`src/rtl/musa_pkg.sv`:
```
// Shared definitions for the multicycle core: address width, PC-source and
// stage encodings, plus the stack operation decode used by the return stack.
package musa_pkg;

  localparam int DEFAULT_ADDR_W = 32;

  typedef enum logic [2:0] {
    PCSRC_STACK  = 3'b000,
    PCSRC_BRANCH = 3'b001,
    PCSRC_SEQ    = 3'b010,
    PCSRC_JUMP   = 3'b011,
    PCSRC_HALT   = 3'b100
  } pcsrc_e;

  typedef enum logic [2:0] {
    STAGE_IF  = 3'b000,
    STAGE_ID  = 3'b001,
    STAGE_EX  = 3'b010,
    STAGE_MEM = 3'b011,
    STAGE_WB  = 3'b100
  } stage_e;

  typedef enum logic [1:0] {
    RAS_NONE    = 2'b00,
    RAS_PUSH    = 2'b01,
    RAS_POP     = 2'b10,
    RAS_REPLACE = 2'b11
  } ras_op_e;

endpackage

```
`src/rtl/return_addr_stack_if.sv`:
```
// Control-unit <-> return stack interface; the control unit is the master.
interface return_addr_stack_if
  import musa_pkg::*;
#(
  parameter int ADDR_W = DEFAULT_ADDR_W,
  parameter int DEPTH  = 16
);
  localparam int CNT_W = $clog2(DEPTH + 1);

  logic              push;
  logic              pop;
  logic              aux_push_pop;
  logic [ADDR_W-1:0] push_addr;
  logic [ADDR_W-1:0] ret_addr;
  logic              ret_valid;
  logic [ADDR_W-1:0] top_addr;
  logic [CNT_W-1:0]  count;
  logic              empty;
  logic              full;
  logic              overflow;
  logic              underflow;

  modport master (
    output push, pop, aux_push_pop, push_addr,
    input  ret_addr, ret_valid, top_addr, count, empty, full, overflow, underflow
  );

  modport slave (
    input  push, pop, aux_push_pop, push_addr,
    output ret_addr, ret_valid, top_addr, count, empty, full, overflow, underflow
  );
endinterface

```
`src/rtl/return_addr_stack_storage.sv`:
```
// Return-address storage: one synchronous write port, one asynchronous read
// port, no reset so it can map onto distributed RAM.
module ras_storage #(
  parameter int ADDR_W = 32,
  parameter int DEPTH  = 16
) (
  input  logic                     clk,
  input  logic                     we_i,
  input  logic [$clog2(DEPTH)-1:0] waddr_i,
  input  logic [ADDR_W-1:0]        wdata_i,
  input  logic [$clog2(DEPTH)-1:0] raddr_i,
  output logic [ADDR_W-1:0]        rdata_o
);
  logic [ADDR_W-1:0] mem_q [DEPTH];

  always_ff @(posedge clk) begin
    if (we_i) mem_q[waddr_i] <= wdata_i;
  end

  assign rdata_o = mem_q[raddr_i];
endmodule

```
`src/rtl/return_addr_stack.sv`:
```
// Hardware call/return stack: CALL pushes PC+4, RET pops it onto ret_addr,
// one operation per rising edge of the control unit's aux qualifier.
module return_addr_stack
  import musa_pkg::*;
#(
  parameter int ADDR_W = DEFAULT_ADDR_W,
  parameter int DEPTH  = 16
) (
  input logic                clk,
  input logic                reset,
  return_addr_stack_if.slave bus
);
  localparam int CNT_W = $clog2(DEPTH + 1);
  localparam int IDX_W = $clog2(DEPTH);

  logic              aux_q;
  logic [CNT_W-1:0]  count_q;
  logic [ADDR_W-1:0] ret_addr_q;
  logic              ret_valid_q;
  logic              overflow_q;
  logic              underflow_q;

  logic              fire;
  logic              empty;
  logic              full;
  ras_op_e           op;
  logic [CNT_W-1:0]  count_m1;
  logic [IDX_W-1:0]  top_idx;
  logic [IDX_W-1:0]  wr_idx;
  logic              we;
  logic [ADDR_W-1:0] top_data;

  assign fire     = bus.aux_push_pop & ~aux_q;
  assign empty    = (count_q == '0);
  assign full     = (count_q == CNT_W'(DEPTH));
  assign count_m1 = count_q - CNT_W'(1);
  assign top_idx  = count_m1[IDX_W-1:0];

  always_comb begin
    op = RAS_NONE;
    case ({bus.pop, bus.push})
      2'b01:   op = RAS_PUSH;
      2'b10:   op = RAS_POP;
      2'b11:   op = RAS_REPLACE;
      default: op = RAS_NONE;
    endcase
  end

  // A replace on an empty stack degenerates into a plain push at slot 0.
  assign wr_idx = (op == RAS_REPLACE && !empty) ? top_idx : count_q[IDX_W-1:0];
  assign we     = fire & ~reset &
                  (((op == RAS_PUSH) & ~full) | (op == RAS_REPLACE));

  ras_storage #(.ADDR_W(ADDR_W), .DEPTH(DEPTH)) u_storage (
    .clk     (clk),
    .we_i    (we),
    .waddr_i (wr_idx),
    .wdata_i (bus.push_addr),
    .raddr_i (top_idx),
    .rdata_o (top_data)
  );

  always_ff @(posedge clk) begin
    if (reset) begin
      aux_q       <= 1'b0;
      count_q     <= '0;
      ret_addr_q  <= '0;
      ret_valid_q <= 1'b0;
      overflow_q  <= 1'b0;
      underflow_q <= 1'b0;
    end else begin
      aux_q       <= bus.aux_push_pop;
      ret_valid_q <= 1'b0;
      if (fire) begin
        case (op)
          RAS_PUSH: begin
            if (full) overflow_q <= 1'b1;
            else      count_q    <= count_q + CNT_W'(1);
          end
          RAS_POP: begin
            if (empty) begin
              underflow_q <= 1'b1;
            end else begin
              ret_addr_q  <= top_data;
              ret_valid_q <= 1'b1;
              count_q     <= count_m1;
            end
          end
          RAS_REPLACE: begin
            if (empty) begin
              underflow_q <= 1'b1;
              count_q     <= count_q + CNT_W'(1);
            end else begin
              ret_addr_q  <= top_data;
              ret_valid_q <= 1'b1;
            end
          end
          default: ;
        endcase
      end
    end
  end

  assign bus.ret_addr  = ret_addr_q;
  assign bus.ret_valid = ret_valid_q;
  assign bus.top_addr  = empty ? '0 : top_data;
  assign bus.count     = count_q;
  assign bus.empty     = empty;
  assign bus.full      = full;
  assign bus.overflow  = overflow_q;
  assign bus.underflow = underflow_q;
endmodule

```
`src/flat_wrapper.sv`:
```
// flat-port wrapper written by rule: the top's interface ports become plain ports
module return_addr_stack_flat import musa_pkg::*;
#(
  parameter int ADDR_W = DEFAULT_ADDR_W,
  parameter int DEPTH  = 16
)
  (clk, reset, bus_push, bus_pop, bus_aux_push_pop, bus_push_addr, bus_ret_addr, bus_ret_valid, bus_top_addr, bus_count, bus_empty, bus_full, bus_overflow, bus_underflow);
  return_addr_stack_if #(.ADDR_W(ADDR_W), .DEPTH(DEPTH)) bus_i ();
  input logic clk;
  input logic reset;
  input wire logic [$bits(bus_i.push)-1:0] bus_push;
  input wire logic [$bits(bus_i.pop)-1:0] bus_pop;
  input wire logic [$bits(bus_i.aux_push_pop)-1:0] bus_aux_push_pop;
  input wire logic [$bits(bus_i.push_addr)-1:0] bus_push_addr;
  output wire logic [$bits(bus_i.ret_addr)-1:0] bus_ret_addr;
  output wire logic [$bits(bus_i.ret_valid)-1:0] bus_ret_valid;
  output wire logic [$bits(bus_i.top_addr)-1:0] bus_top_addr;
  output wire logic [$bits(bus_i.count)-1:0] bus_count;
  output wire logic [$bits(bus_i.empty)-1:0] bus_empty;
  output wire logic [$bits(bus_i.full)-1:0] bus_full;
  output wire logic [$bits(bus_i.overflow)-1:0] bus_overflow;
  output wire logic [$bits(bus_i.underflow)-1:0] bus_underflow;
  assign bus_i.push = bus_push;
  assign bus_i.pop = bus_pop;
  assign bus_i.aux_push_pop = bus_aux_push_pop;
  assign bus_i.push_addr = bus_push_addr;
  assign bus_ret_addr = bus_i.ret_addr;
  assign bus_ret_valid = bus_i.ret_valid;
  assign bus_top_addr = bus_i.top_addr;
  assign bus_count = bus_i.count;
  assign bus_empty = bus_i.empty;
  assign bus_full = bus_i.full;
  assign bus_overflow = bus_i.overflow;
  assign bus_underflow = bus_i.underflow;
  return_addr_stack #(.ADDR_W(ADDR_W), .DEPTH(DEPTH)) u_core (.clk(clk), .reset(reset), .bus(bus_i));
endmodule
```
`config.mk`:
```
export PLATFORM = asap7
export DESIGN_NAME = return_addr_stack_flat
export DESIGN_NICKNAME = d
export VERILOG_FILES = /design/src/rtl/musa_pkg.sv /design/src/rtl/return_addr_stack_if.sv /design/src/rtl/return_addr_stack_storage.sv /design/src/rtl/return_addr_stack.sv /design/src/flat_wrapper.sv
export SDC_FILE = /design/constraint.sdc
export NUM_CORES = 1
export LEC_CHECK = 0
export BUFFER_PORTS_ARGS = -buffer_cell BUFx2_ASAP7_75t_R
export CORE_MARGIN = 2
export CORE_UTILIZATION = 42
export CORNER = BC
export DETAILED_ROUTE_END_ITERATION = 10
export SETUP_SLACK_MARGIN = 5.0
export SLEW_MARGIN = 10
export SYNTH_ARGS = -nofsm -noshare
export SYNTH_HDL_FRONTEND = slang
export SYNTH_SLANG_ARGS = --single-unit
export TNS_END_PERCENT = 50
```
`constraint.sdc`:
```
# times in ps, capacitances in fF
create_clock -name clk -period 350 [get_ports clk]
set_input_delay 17.5 -clock clk [delete_from_list [all_inputs] [get_ports clk]]
set_output_delay 17.5 -clock clk [all_outputs]
set_load 10 [all_outputs]
```
==> results of run 1 <==
-- power by group through the flow --
stage / clock (mW) / combinational [mW] / sequential (mW)
CTS: 2.01 / 1.80 / 3.09
global route: 2.08 / 1.93 / 3.10
global placement: 0 / 1.64 / 3.18
finish: 2.01 / 1.87 / 3.09
floorplan: 0 / 1.43 / 3.16
detailed placement: 0 / 1.65 / 3.18
-- repair_timing --
action                                  CTS  global route
gates cloned                              7             5
hold buffers                            152             1
setup buffers                            29            26
gates resized for setup                 119            52
endpoints found under the setup margin   32            32
hold endpoints to repair                539             1
pin swaps                                37            39
-- final timing paths --
| kind | from | endpoint | slack (ps) | cells past startpoint |
|---|---|---|---|---|
| max reg2reg | u_core.bus.count[1] | u_core.u_storage.mem_q[12][13] | 8 | 12 |
| min reg2reg | u_core.u_storage.mem_q[14][15] | u_core.u_storage.mem_q[14][15] | 45 | 2 |
| max | u_core.bus.count[0] | bus_top_addr[21] | -11 | 8 |
| min | bus_push_addr[17] | u_core.u_storage.mem_q[11][17] | 5 | 5 |
-- cell usage in the layout (no fill, tap or decap), types with 5 or more instances in the layout --
cell type	instances
BUFx12f	12
AO222x2	26
AND2x2	104
AND4x1	130
OR3x1	144
AO32x1	11
OA21x2	253
AND3x1	192
AO21x2	6
AO22x1	17
AO21x1	422
OR4x1	6
BUFx6f	44
NAND3x1	5
AOI21x1	36
AOI211x1	61
BUFx2	234
DFFHQNx1	550
BUFx8	5
OA211x2	62
BUFx4f	16
BUFx16f	31
BUFx24	6
NAND2x1	187
OA222x2	47
BUFx3	121
XNOR2x2	5
OA31x2	23
INVx1	442
AND2x4	16
INVx3	6
NOR2x1	13
-- metal layers --
layer / track usage, % / wire length (µm) / up-vias
M2: 27.5 / 4460 / 16900
M1: - / - / 10900
M6: 0 / 1 / 0
M4: 2.66 / 1450 / 187
M7: 0 / 0 / -
M5: 1.55 / 212 / 2
M3: 22.2 / 5450 / 2353
-- sequential cells by signal (all words and copies together) (netlist names) --
signal / cells
u_core.aux_q: 1
u_core.bus.count: 5
u_core.bus.overflow: 1
u_core.bus.ret_addr: 32
u_core.bus.ret_valid: 1
u_core.bus.underflow: 1
u_core.u_storage.mem_q: 512
-- final cells by class --
class | count | area (µm²) | share of cell area [%]
Tap cell | 278 | 8.11 | 1.88
Sequential cell | 553 | 161 | 37.4
Timing Repair Buffer | 436 | 41.7 | 9.68
Multi-Input combinational cell | 1800 | 186 | 43.1
Clock buffer | 44 | 12.8 | 2.97
Inverter | 446 | 19.6 | 4.55
Clock inverter | 11 | 1.78 | 0.413
-- worst max-delay path, delay by kind of cell, from the launching register on --
kind	cells	cell delay, ps
AOI/OAI and AO/OA	3	87
buffers and inverters	4	75
DFF	1	55
and+or+nand+nor	1	15
-- through the flow --
| stage | setup WS [ps] | util, % | std cells | TNS, ps | area [µm²] |
|---|---|---|---|---|---|
| after CTS | -6.60 | 46.9 | 3536 | -57.2 | 425 |
| after global placement | 38.8 | 43.2 | 3293 | 0 | 392 |
| final | -11.3 | 47.5 | 3568 | -87.0 | 431 |
| after floorplan | 55.2 | - | 3102 | 0 | 387 |
| after detailed placement | 34.0 | 43.2 | 3293 | 0 | 392 |
| after global routing | -15.1 | 47.5 | 3568 | -303 | 431 |
-- kinds of logic (layout without fill, tap and decap cells) --
family          after synthesis  in the layout
buf+inv                     751            937
flops                       553            553
xor+xnor                      5              7
simple gates                810            810
compound gates              983            983
==> run metrics, run 1 <==
status=complete, but fails checks; failing checks=setup timing; PnR worst setup slack=-11.3 ps; Synth area leader=DFFHQNx1; Worst Path Arrival=344 ps; fin crit share=103%; Die Y=34.4 µm; post-synth top area share=41.6%; Avg Cell Area, Syn=0.125 µm²; effective utilization at floorplan=42.7%; # IOs=111; Distinct cells, synth=37; Slew Viols, Final=0; antenna cell count=0; IO Port Bufs=110; first-pass GRT wire length=16500 µm; pwr dens=16200 nW/µm²; post-route ant nets=0; CTS tree=done; largest family of logic cells by synthesized area=compound AO/OA/AOI/OAI gates; Tmin final=361 ps; MaxCap Viol Count=0; Switch Pwr=2.05 mW; Core Box Area=908 µm²; Critical Path Slowest Stage Cell=DFFHQNx2; worst vdd ir=7.93 mV; RSZ-0062 raised after global routing=true; post-synthesis adder-cell area fraction=0%; CTS H-tree lvls=1; total wire length=11600 µm; Critical Path RT=333 ps; synth cell count leaders=553 x DFFHQNx1, 445 x INVx1, 422 x AO21x1; compound-gate portion of the synthesized area=28.3%; Worst-path clk slew=21 ps; grt ovf=0; fraction of registers with async set/reset=0%; DP Wirelength=6750 µm; clk buf depth=3; GPL Wtd Cong=0.576; endpoints failing setup=21; Tightest Hold Check Type=in2reg; DR vias=30400; number of global-route vias before repair=26000; XOR/XNOR share of the synthesized area=0.207%; Worst-Margin Slew=116 ps; Clk pwr share=28.8%; CP endpoint kind=output pin; drt pass-1 iters=4; largest net degree at the start of global routing=68; CTS root buf=BUFx8; Area Overhead vs Synth=11.3%; share of cells above drive strength 1=32.2%; count leader, synth=DFFHQNx1; GRT Resource Usage Total=11.1%; crit-path max cell delay=55 ps; # DRC=0; sequential power share=44.3%; Synth Cell Area=387 µm²; switching portion of total power=29.4%; Worst Clk Skew=9.81 ps; Die W=34.4 µm; top cells by area, synth=DFFHQNx1 42%, AO21x1 9.5%, OA21x2 6.7%; CP max FO=24; Hold Fails Final Rpt=0; critical path startpoint category=flop; clock latency on the worst-skew pair=81 ps; Seq/Total Area, Yosys=41.6%; Synth Warn #=1; kind of critical path=reg2out; Internal Power=4.92 mW; FF+latch count, synth=553; combinational share of power=26.9%; wire per inst=3.24 µm; Fmax=2770 MHz; Fillers=4503; cts bufs inserted=30; Simple-Gate Fraction of Synth Area=19.0%; worst hold slack=4.90 ps; First DRT Iteration DRCs=675; die area=1180 µm²; relative slew slack=63.6%; Via density=8.51; main flop type after synthesis=DFFHQNx1; Std-Cell Rows=111; Cells after Synth=3102; crit path cell chain=BUFx12f -> BUFx12f -> AND3x1 -> BUFx10 -> AO222x2 -> AOI211x1 -> OA21x2 -> BUFx4f; clock sink count=553; Final Total Pwr=6.97 mW; layout net count=3304; syn nets=3139; cell mode on critical path=BUFx12f; P_leak=305 nW
Note: power is estimated with default switching activity, not from simulation.
==> run 2: changes to the inputs <==
- SYNTH_HIERARCHICAL: default -> 1
- SYNTH_MINIMUM_KEEP_SIZE: default -> 0
==> run 2 against run 1 <==
Effect of this change: the flow still finishes with violations (setup timing); final cell count is 4.7% lower; sequential power is 17% higher; power rose by 21%; via count fell by 14%; die area decreased by 3.5%; design area shrank 2.5%; worst hold slack worse by 1.0 ps; routed wire length down 21%; sequential share of layout area is 0.96 points higher; fmax grew 2.3%; non-clock buffer count is 28 lower; area after synthesis fell by 4.0%; critical path type unchanged; highest routed layer is now M5.
==> run metrics, run 2 <==
status=complete, but fails checks; failing checks=setup timing; Area Overhead vs Synth=13.0%; Seq. cell area=161 µm²; cts bufs inserted=29; IO Port Bufs=110; Cells after Synth=2931; Via density=7.65; relative slew slack=57.4%; GPL Wtd Cong=0.554; count leader, synth=DFFHQNx1; CTS root buf=BUFx8; multi-input logic area=177 µm²; Distinct cells, synth=29; Worst-Margin Slew=136 ps; FF+latch count, synth=553; # DRC=0; dpl cells=3145; post-route ant nets=0; CP max FO=33; Fillers=4270; most common cell after layout, fill and taps aside=DFFHQNx1; worst vdd ir=6.72 mV; share of cells above drive strength 1=32.1%; fin crit share=101%; crit path cell chain=BUFx3 -> BUFx16f -> INVx11 -> BUFx6f -> BUFx12f -> OA211x2 -> OA33x2 -> AND2x4 -> AND2x4 -> BUFx12f; layout net count=3142; Fmax=2830 MHz; Critical Path Slowest Stage Cell=DFFHQNx2; routed wl M3=4470 µm; WP buf/inv=6; # IOs=111; clock sink count=553; design area=420 µm²; Core Box Area=874 µm²; M2 Routed Length=3820 µm; Tmin final=353 ps; first-pass GRT wire length=13200 µm; drt pass-1 iters=4; Die Y=33.8 µm; endpoints failing setup=22; Std-Cell Rows=109; largest delay contributor family on the critical path=buffers and inverters; largest net degree at the start of global routing=68; total wire length=9110 µm; routed wl M4=677 µm; Critical Path RT=333 ps; top cells by area, synth=DFFHQNx1 43%, AO21x1 11%, NOR2x1 11%; clock latency on the worst-skew pair=79 ps; Finished Layout Cells=3400; CTS H-tree lvls=1; GRT Resource Usage Total=8.94%; pwr dens=20000 nW/µm²; CTS tree=done; Synth Cell Area=372 µm²; First DRT Iteration DRCs=716; Hold Fails Final Rpt=0; PnR worst setup slack=-3.29 ps; Worst-path clk slew=21 ps; post-place instance area=376 µm²; Worst Path Arrival=336 ps; most frequent cells in the layout=551 x DFFHQNx1, 486 x AO21x1, 449 x NOR2x1; DP Wirelength=5320 µm; critical path startpoint category=flop; main flop type after synthesis=DFFHQNx1; Tightest Hold Check Type=in2reg; post-synth top area share=43.4%; Synth Warn #=34; MaxCap Viol Count=0; clk buf depth=3; Synth area leader=DFFHQNx1; effective utilization at floorplan=42.5%; Avg Cell Area, Syn=0.127 µm²; number of global-route vias before repair=23000; Slew Viols, Final=0; Biggest register=u_core/u_storage/mem_q; RSZ-0062 raised after global routing=true; Worst Clk Skew=10.3 ps; Seq/Total Area, Yosys=43.4%; antenna cell count=0; kind of critical path=reg2out; synth cell count leaders=553 x DFFHQNx1, 487 x AO21x1, 449 x NOR2x1; grt ovf=0; Die W=33.8 µm; die area=1140 µm²; fraction of registers with async set/reset=0%; wire per inst=2.68 µm; CP endpoint kind=output pin; max reg flops=512; syn nets=2968; crit-path max cell delay=46 ps; P_leak=298 nW; DR vias=26000
run 2: cell types whose count changed after synthesis, sizes merged, moves of 59 or more:
cell / previous run / this run
AO21: 428 / 487
NAND2: 191 / 330
AND4: 130 / 4
NOR2: 14 / 449
OA211: 62 / 293
AOI211: 61 / 1
OA33: 0 / 64
INV: 446 / 307
AND3: 193 / 11
OR3: 146 / 1
OA21: 253 / 67
run 2: logic make-up after synthesis:
logic type | after synthesis | synth area share (%)
AND/OR/NAND/NOR | 884 | 20.9
flip-flops | 553 | 43.4
buffers and inverters | 572 | 10.2
AO/OA/AOI/OAI | 913 | 25.1
XOR/XNOR | 9 | 0.400
run 2: final cells by class:
class	instances	share of cell area (%)
Clock buffer	42	3.01
Clock inverter	11	0.257
Inverter	307	3.25
Multi-Input combinational cell	1806	42.0
Sequential cell	553	38.4
Tap cell	273	1.90
Timing Repair Buffer	408	11.2
run 2: where the power goes:
part	total (mW)	switching [mW]	leakage, nW	internal (mW)
Clock	1.95	0.891	13.6	1.06
Combinational	2.82	1.31	211	1.51
Sequential	3.63	0.363	73.6	3.26
run 2: metal layers:
layer	GRT usage, %	part of all wire, %
M7	0	0
M6	0	0
M5	1.04	1.6
M4	1.42	7.4
M3	18.9	49
M2	21.7	42
run 2: worst paths after layout:
kind / from / end / slack (ps) / cells after the start
worst min-delay path: bus_push_addr[29] / u_core/u_storage/mem_q[13][29] / 4 / 5
worst max-delay path: u_core/bus.count[0] / bus_top_addr[5] / -3 / 10
worst min register to register: u_core/u_storage/mem_q[14][14] / u_core/u_storage/mem_q[14][14] / 47 / 2
worst max register to register: u_core/bus.count[0] / u_core/u_storage/mem_q[9][8] / -2 / 12
run 2: metrics by stage:
step / setup TNS (ps) / setup slack [ps] / total power [mW] / utilization [%] / hold slack (ps)
floorplan: 0 / 49.8 / 5.75 / - / 20.5
global placement: 0 / 30.5 / 6.01 / 43.1 / 37.5
detailed placement: 0 / 26.9 / 6.03 / 43.1 / 38.2
CTS: -118 / -10.2 / 8.30 / 47.4 / 0.263
global route: -483 / -19.9 / 8.61 / 48.1 / 2.15
finish: -22.7 / -3.29 / 8.40 / 48.1 / 3.87
run 2: worst reg2reg max path, stage delays in order, from the launching register on:
cell and delay (ps):
DFFHQNx2 46, BUFx3 18, BUFx3 14, AND4x2 28, NAND2x2 13, AND3x1 26, AO21x1 34, INVx2 24
AND5x2 35, BUFx6f 18, NOR2x1 58, AO21x1 18, BUFx2 14
run 2: what timing repair did:
action	in CTS	in global routing
resized for setup	223	61
hold buffers	130	0
endpoints found under the hold margin	518	0
setup buffers	27	16
pin swaps	33	40
cloned	20	11
setup endpoints to repair	32	253
==> run 3: changes to the inputs <==
- ABC_AREA: default -> 1
- CTS_CLUSTER_SIZE: default -> 40
==> run 3 against run 2 <==
Effect of this change: the run still ends with setup timing unresolved; synthesized cell count rose by 5.7%; clock-buffer cell count is 5 higher; sequential power shrank 13%; power is 9.4% lower; sequential share of layout area shrank 3.3 points; via count rose by 6.8%; first-iteration DRC count fell by 37%; die area rose by 7.0%; core utilization increased by 0.75 points.
==> run metrics, run 3 <==
pwr dens=16600 nW/µm²; reg2reg start=u_core/bus.count[0]; clk buf depth=3; post-synth top area share=40.2%; cts bufs inserted=31; Biggest register=u_core/u_storage/mem_q; PnR worst setup slack=-45.1 ps; post-route ant nets=0; DP Wirelength=5930 µm; CTS tree=done; MaxCap Viol Count=0; antenna cell count=0; FF+latch count, synth=553; Avg Cell Area, Syn=0.130 µm²; top cells by area, synth=DFFHQNx1 40%, NAND2x1 15%, OA21x2 11%; XOR/XNOR share of the synthesized area=0.160%; clock sink count=553; worst hold slack=5.36 ps; Critical Path RT=333 ps; count leader, synth=NAND2x1; Tmin final=395 ps; compound-gate portion of the synthesized area=29.4%; wire per inst=2.79 µm; Core Box Area=941 µm²; RSZ-0062 raised after global routing=true; grt ovf=0; combinational share of power=31.3%; failing checks=setup timing; Hold Fails Final Rpt=0; CP max FO=29; Die Y=34.9 µm; post-place instance area=406 µm²; fin crit share=113%; Simple-Gate Fraction of Synth Area=22.4%; sequential power share=41.7%; clock latency on the worst-skew pair=81 ps; Synth Cell Area=401 µm²; Distinct cells, synth=30; worst vdd ir=6.17 mV; Synth area leader=DFFHQNx1; most common cell after layout, fill and taps aside=NAND2x1; crit path from=u_core/bus.count[0]; status=complete, but fails checks; Cells after Synth=3099; Synth Warn #=34; total wire length=10200 µm; CTS H-tree lvls=1; Die W=34.9 µm; worst-case reg-to-reg path depth=15; First DRT Iteration DRCs=448; Worst-path clk slew=15 ps; layout net count=3396; GPL Wtd Cong=0.559; post-placement setup slack=4.25 ps; DR vias=27800; Finished Core Util=48.8%; syn nets=3136; most frequent cells in the layout=664 x NAND2x1, 551 x DFFHQNx1, 432 x OA21x2; Slew Viols, Final=0; R2R Setup Slk=1 ps; Worst-Margin Slew=163 ps; main flop type after synthesis=DFFHQNx1; Switch Pwr=2.47 mW; CTS root buf=BUFx8; CP endpoint kind=output pin; fraction of registers with async set/reset=0%; Tightest Hold Check Type=in2reg; relative slew slack=49.2%; largest net degree at the start of global routing=78; Worst Clk Skew=11.9 ps; Std-Cell Rows=113; critical path capture point=bus_top_addr[17]; first-pass GRT wire length=14500 µm; routed wl M3=5300 µm; Seq/Total Area, Yosys=40.2%; GRT Resource Usage Total=9.26%; endpoints failing setup=31; Via density=7.58; Internal Power=5.14 mW; post-synthesis adder-cell area fraction=0%; M2 Routed Length=4210 µm; number of global-route vias before repair=24800; capturing point of the worst reg2reg path=u_core/u_storage/mem_q[6][15]; Clk pwr share=27.0%; IO Port Bufs=110; effective utilization at floorplan=42.7%; routed wl M4=541 µm; synth cell count leaders=700 x NAND2x1, 553 x DFFHQNx1, 432 x OA21x2; die area=1220 µm²; # DRC=0; drt pass-1 iters=4; kind of critical path=reg2out; # IOs=111; P_leak=331 nW; share of cells above drive strength 1=33.8%; Worst Path Arrival=378 ps; design area=459 µm²; largest family of logic cells by synthesized area=compound AO/OA/AOI/OAI gates; Area Overhead vs Synth=14.4%; max reg flops=512; switching portion of total power=32.4%; critical path startpoint category=flop; Fmax=2530 MHz
==> run 3: changes by cell type after synthesis, moves of 40 or more <==
cell / before / now
OA21x2: 67 / 432
BUFx3: 44 / 84
NOR2x1: 449 / 198
INVx1: 305 / 163
AOI21x1: 0 / 360
NAND2x1: 329 / 700
OA211x2: 293 / 13
OA33x2: 64 / 0
OAI21x1: 0 / 128
AO21x1: 487 / 154
==> run 3: worst min path at each step <==
stage / startpoint / endpoint / slack [ps] / depth (start not counted)
final: bus_push_addr[9] / u_core/u_storage/mem_q[12][9] / 5 / 5
after detailed placement: bus_aux_push_pop / u_core/aux_q / 33 / 2
after CTS: bus_push_addr[9] / u_core/u_storage/mem_q[12][9] / 0.003 / 5
after global routing: bus_push_addr[25] / u_core/u_storage/mem_q[11][25] / 3 / 5
after global placement: bus_aux_push_pop / u_core/aux_q / 32 / 2
after floorplan: bus_aux_push_pop / u_core/aux_q / 20 / 1
==> run 3: metal layers <==
layer | vias to the layer above | global-route usage (%) | share of wire [%]
M7 | - | 0 | 0
M1 | 10600 | - | -
M2 | 15900 | 21.8 | 41
M6 | 0 | 0 | 0
M4 | 157 | 0.935 | 5.3
M5 | 0 | 1.08 | 1.9
M3 | 1187 | 20.5 | 52
==> run 3: cells by family after synthesis <==
family / count (synthesis)
AND/OR/NAND/NOR: 1007
XOR/XNOR: 4
flip-flops: 553
buffers and inverters: 428
AO/OA/AOI/OAI: 1107
==> run 3: power by group through the flow <==
stage	logic [mW]	clock network, mW	registers [mW]
after floorplan	1.75	0	3.23
after global placement	2.00	0	3.25
after detailed placement	2.01	0	3.25
after CTS	2.21	2.07	3.17
after global routing	2.46	2.14	3.19
final	2.38	2.06	3.17
==> run 3: timing repair <==
action,CTS,global route
resized for setup,206,131
setup endpoints to repair,32,142
setup buffers,18,59
hold buffers,166,0
pin swaps,27,53
endpoints found under the hold margin,539,0
gates cloned,9,26
==> run 3: through the flow <==
| stage | total power [mW] | std cells | TNS, ps |
|---|---|---|---|
| final | 7.61 | 3666 | -542 |
| after detailed placement | 5.27 | 3332 | 0 |
| after CTS | 7.46 | 3582 | -324 |
| after floorplan | 4.98 | 3099 | 0 |
| after global routing | 7.79 | 3666 | -965 |
| after global placement | 5.25 | 3332 | 0 |
==> run 3: layout make-up <==
cell class	count	area, µm²
multi-input combinational	2118	211
sequential	553	161
timing repair inverter	4	0.496
clock buffer	47	13.6
fill	4646	482
clock inverter	10	1.46
inverter	170	8.05
timing repair buffer	481	54.6
tap	283	8.25
==> run 3: worst max-delay path: stages (launching register included) <==
cell and delay, ps:
DFFHQNx3 60, NAND2x2 15, BUFx6f 16, XOR2x2 23
BUFx3 17, BUFx16f 16, AOI21x1 31, OAI21x1 13
NAND2x1 15, NAND2x2 11, AND2x2 19, BUFx6f 16
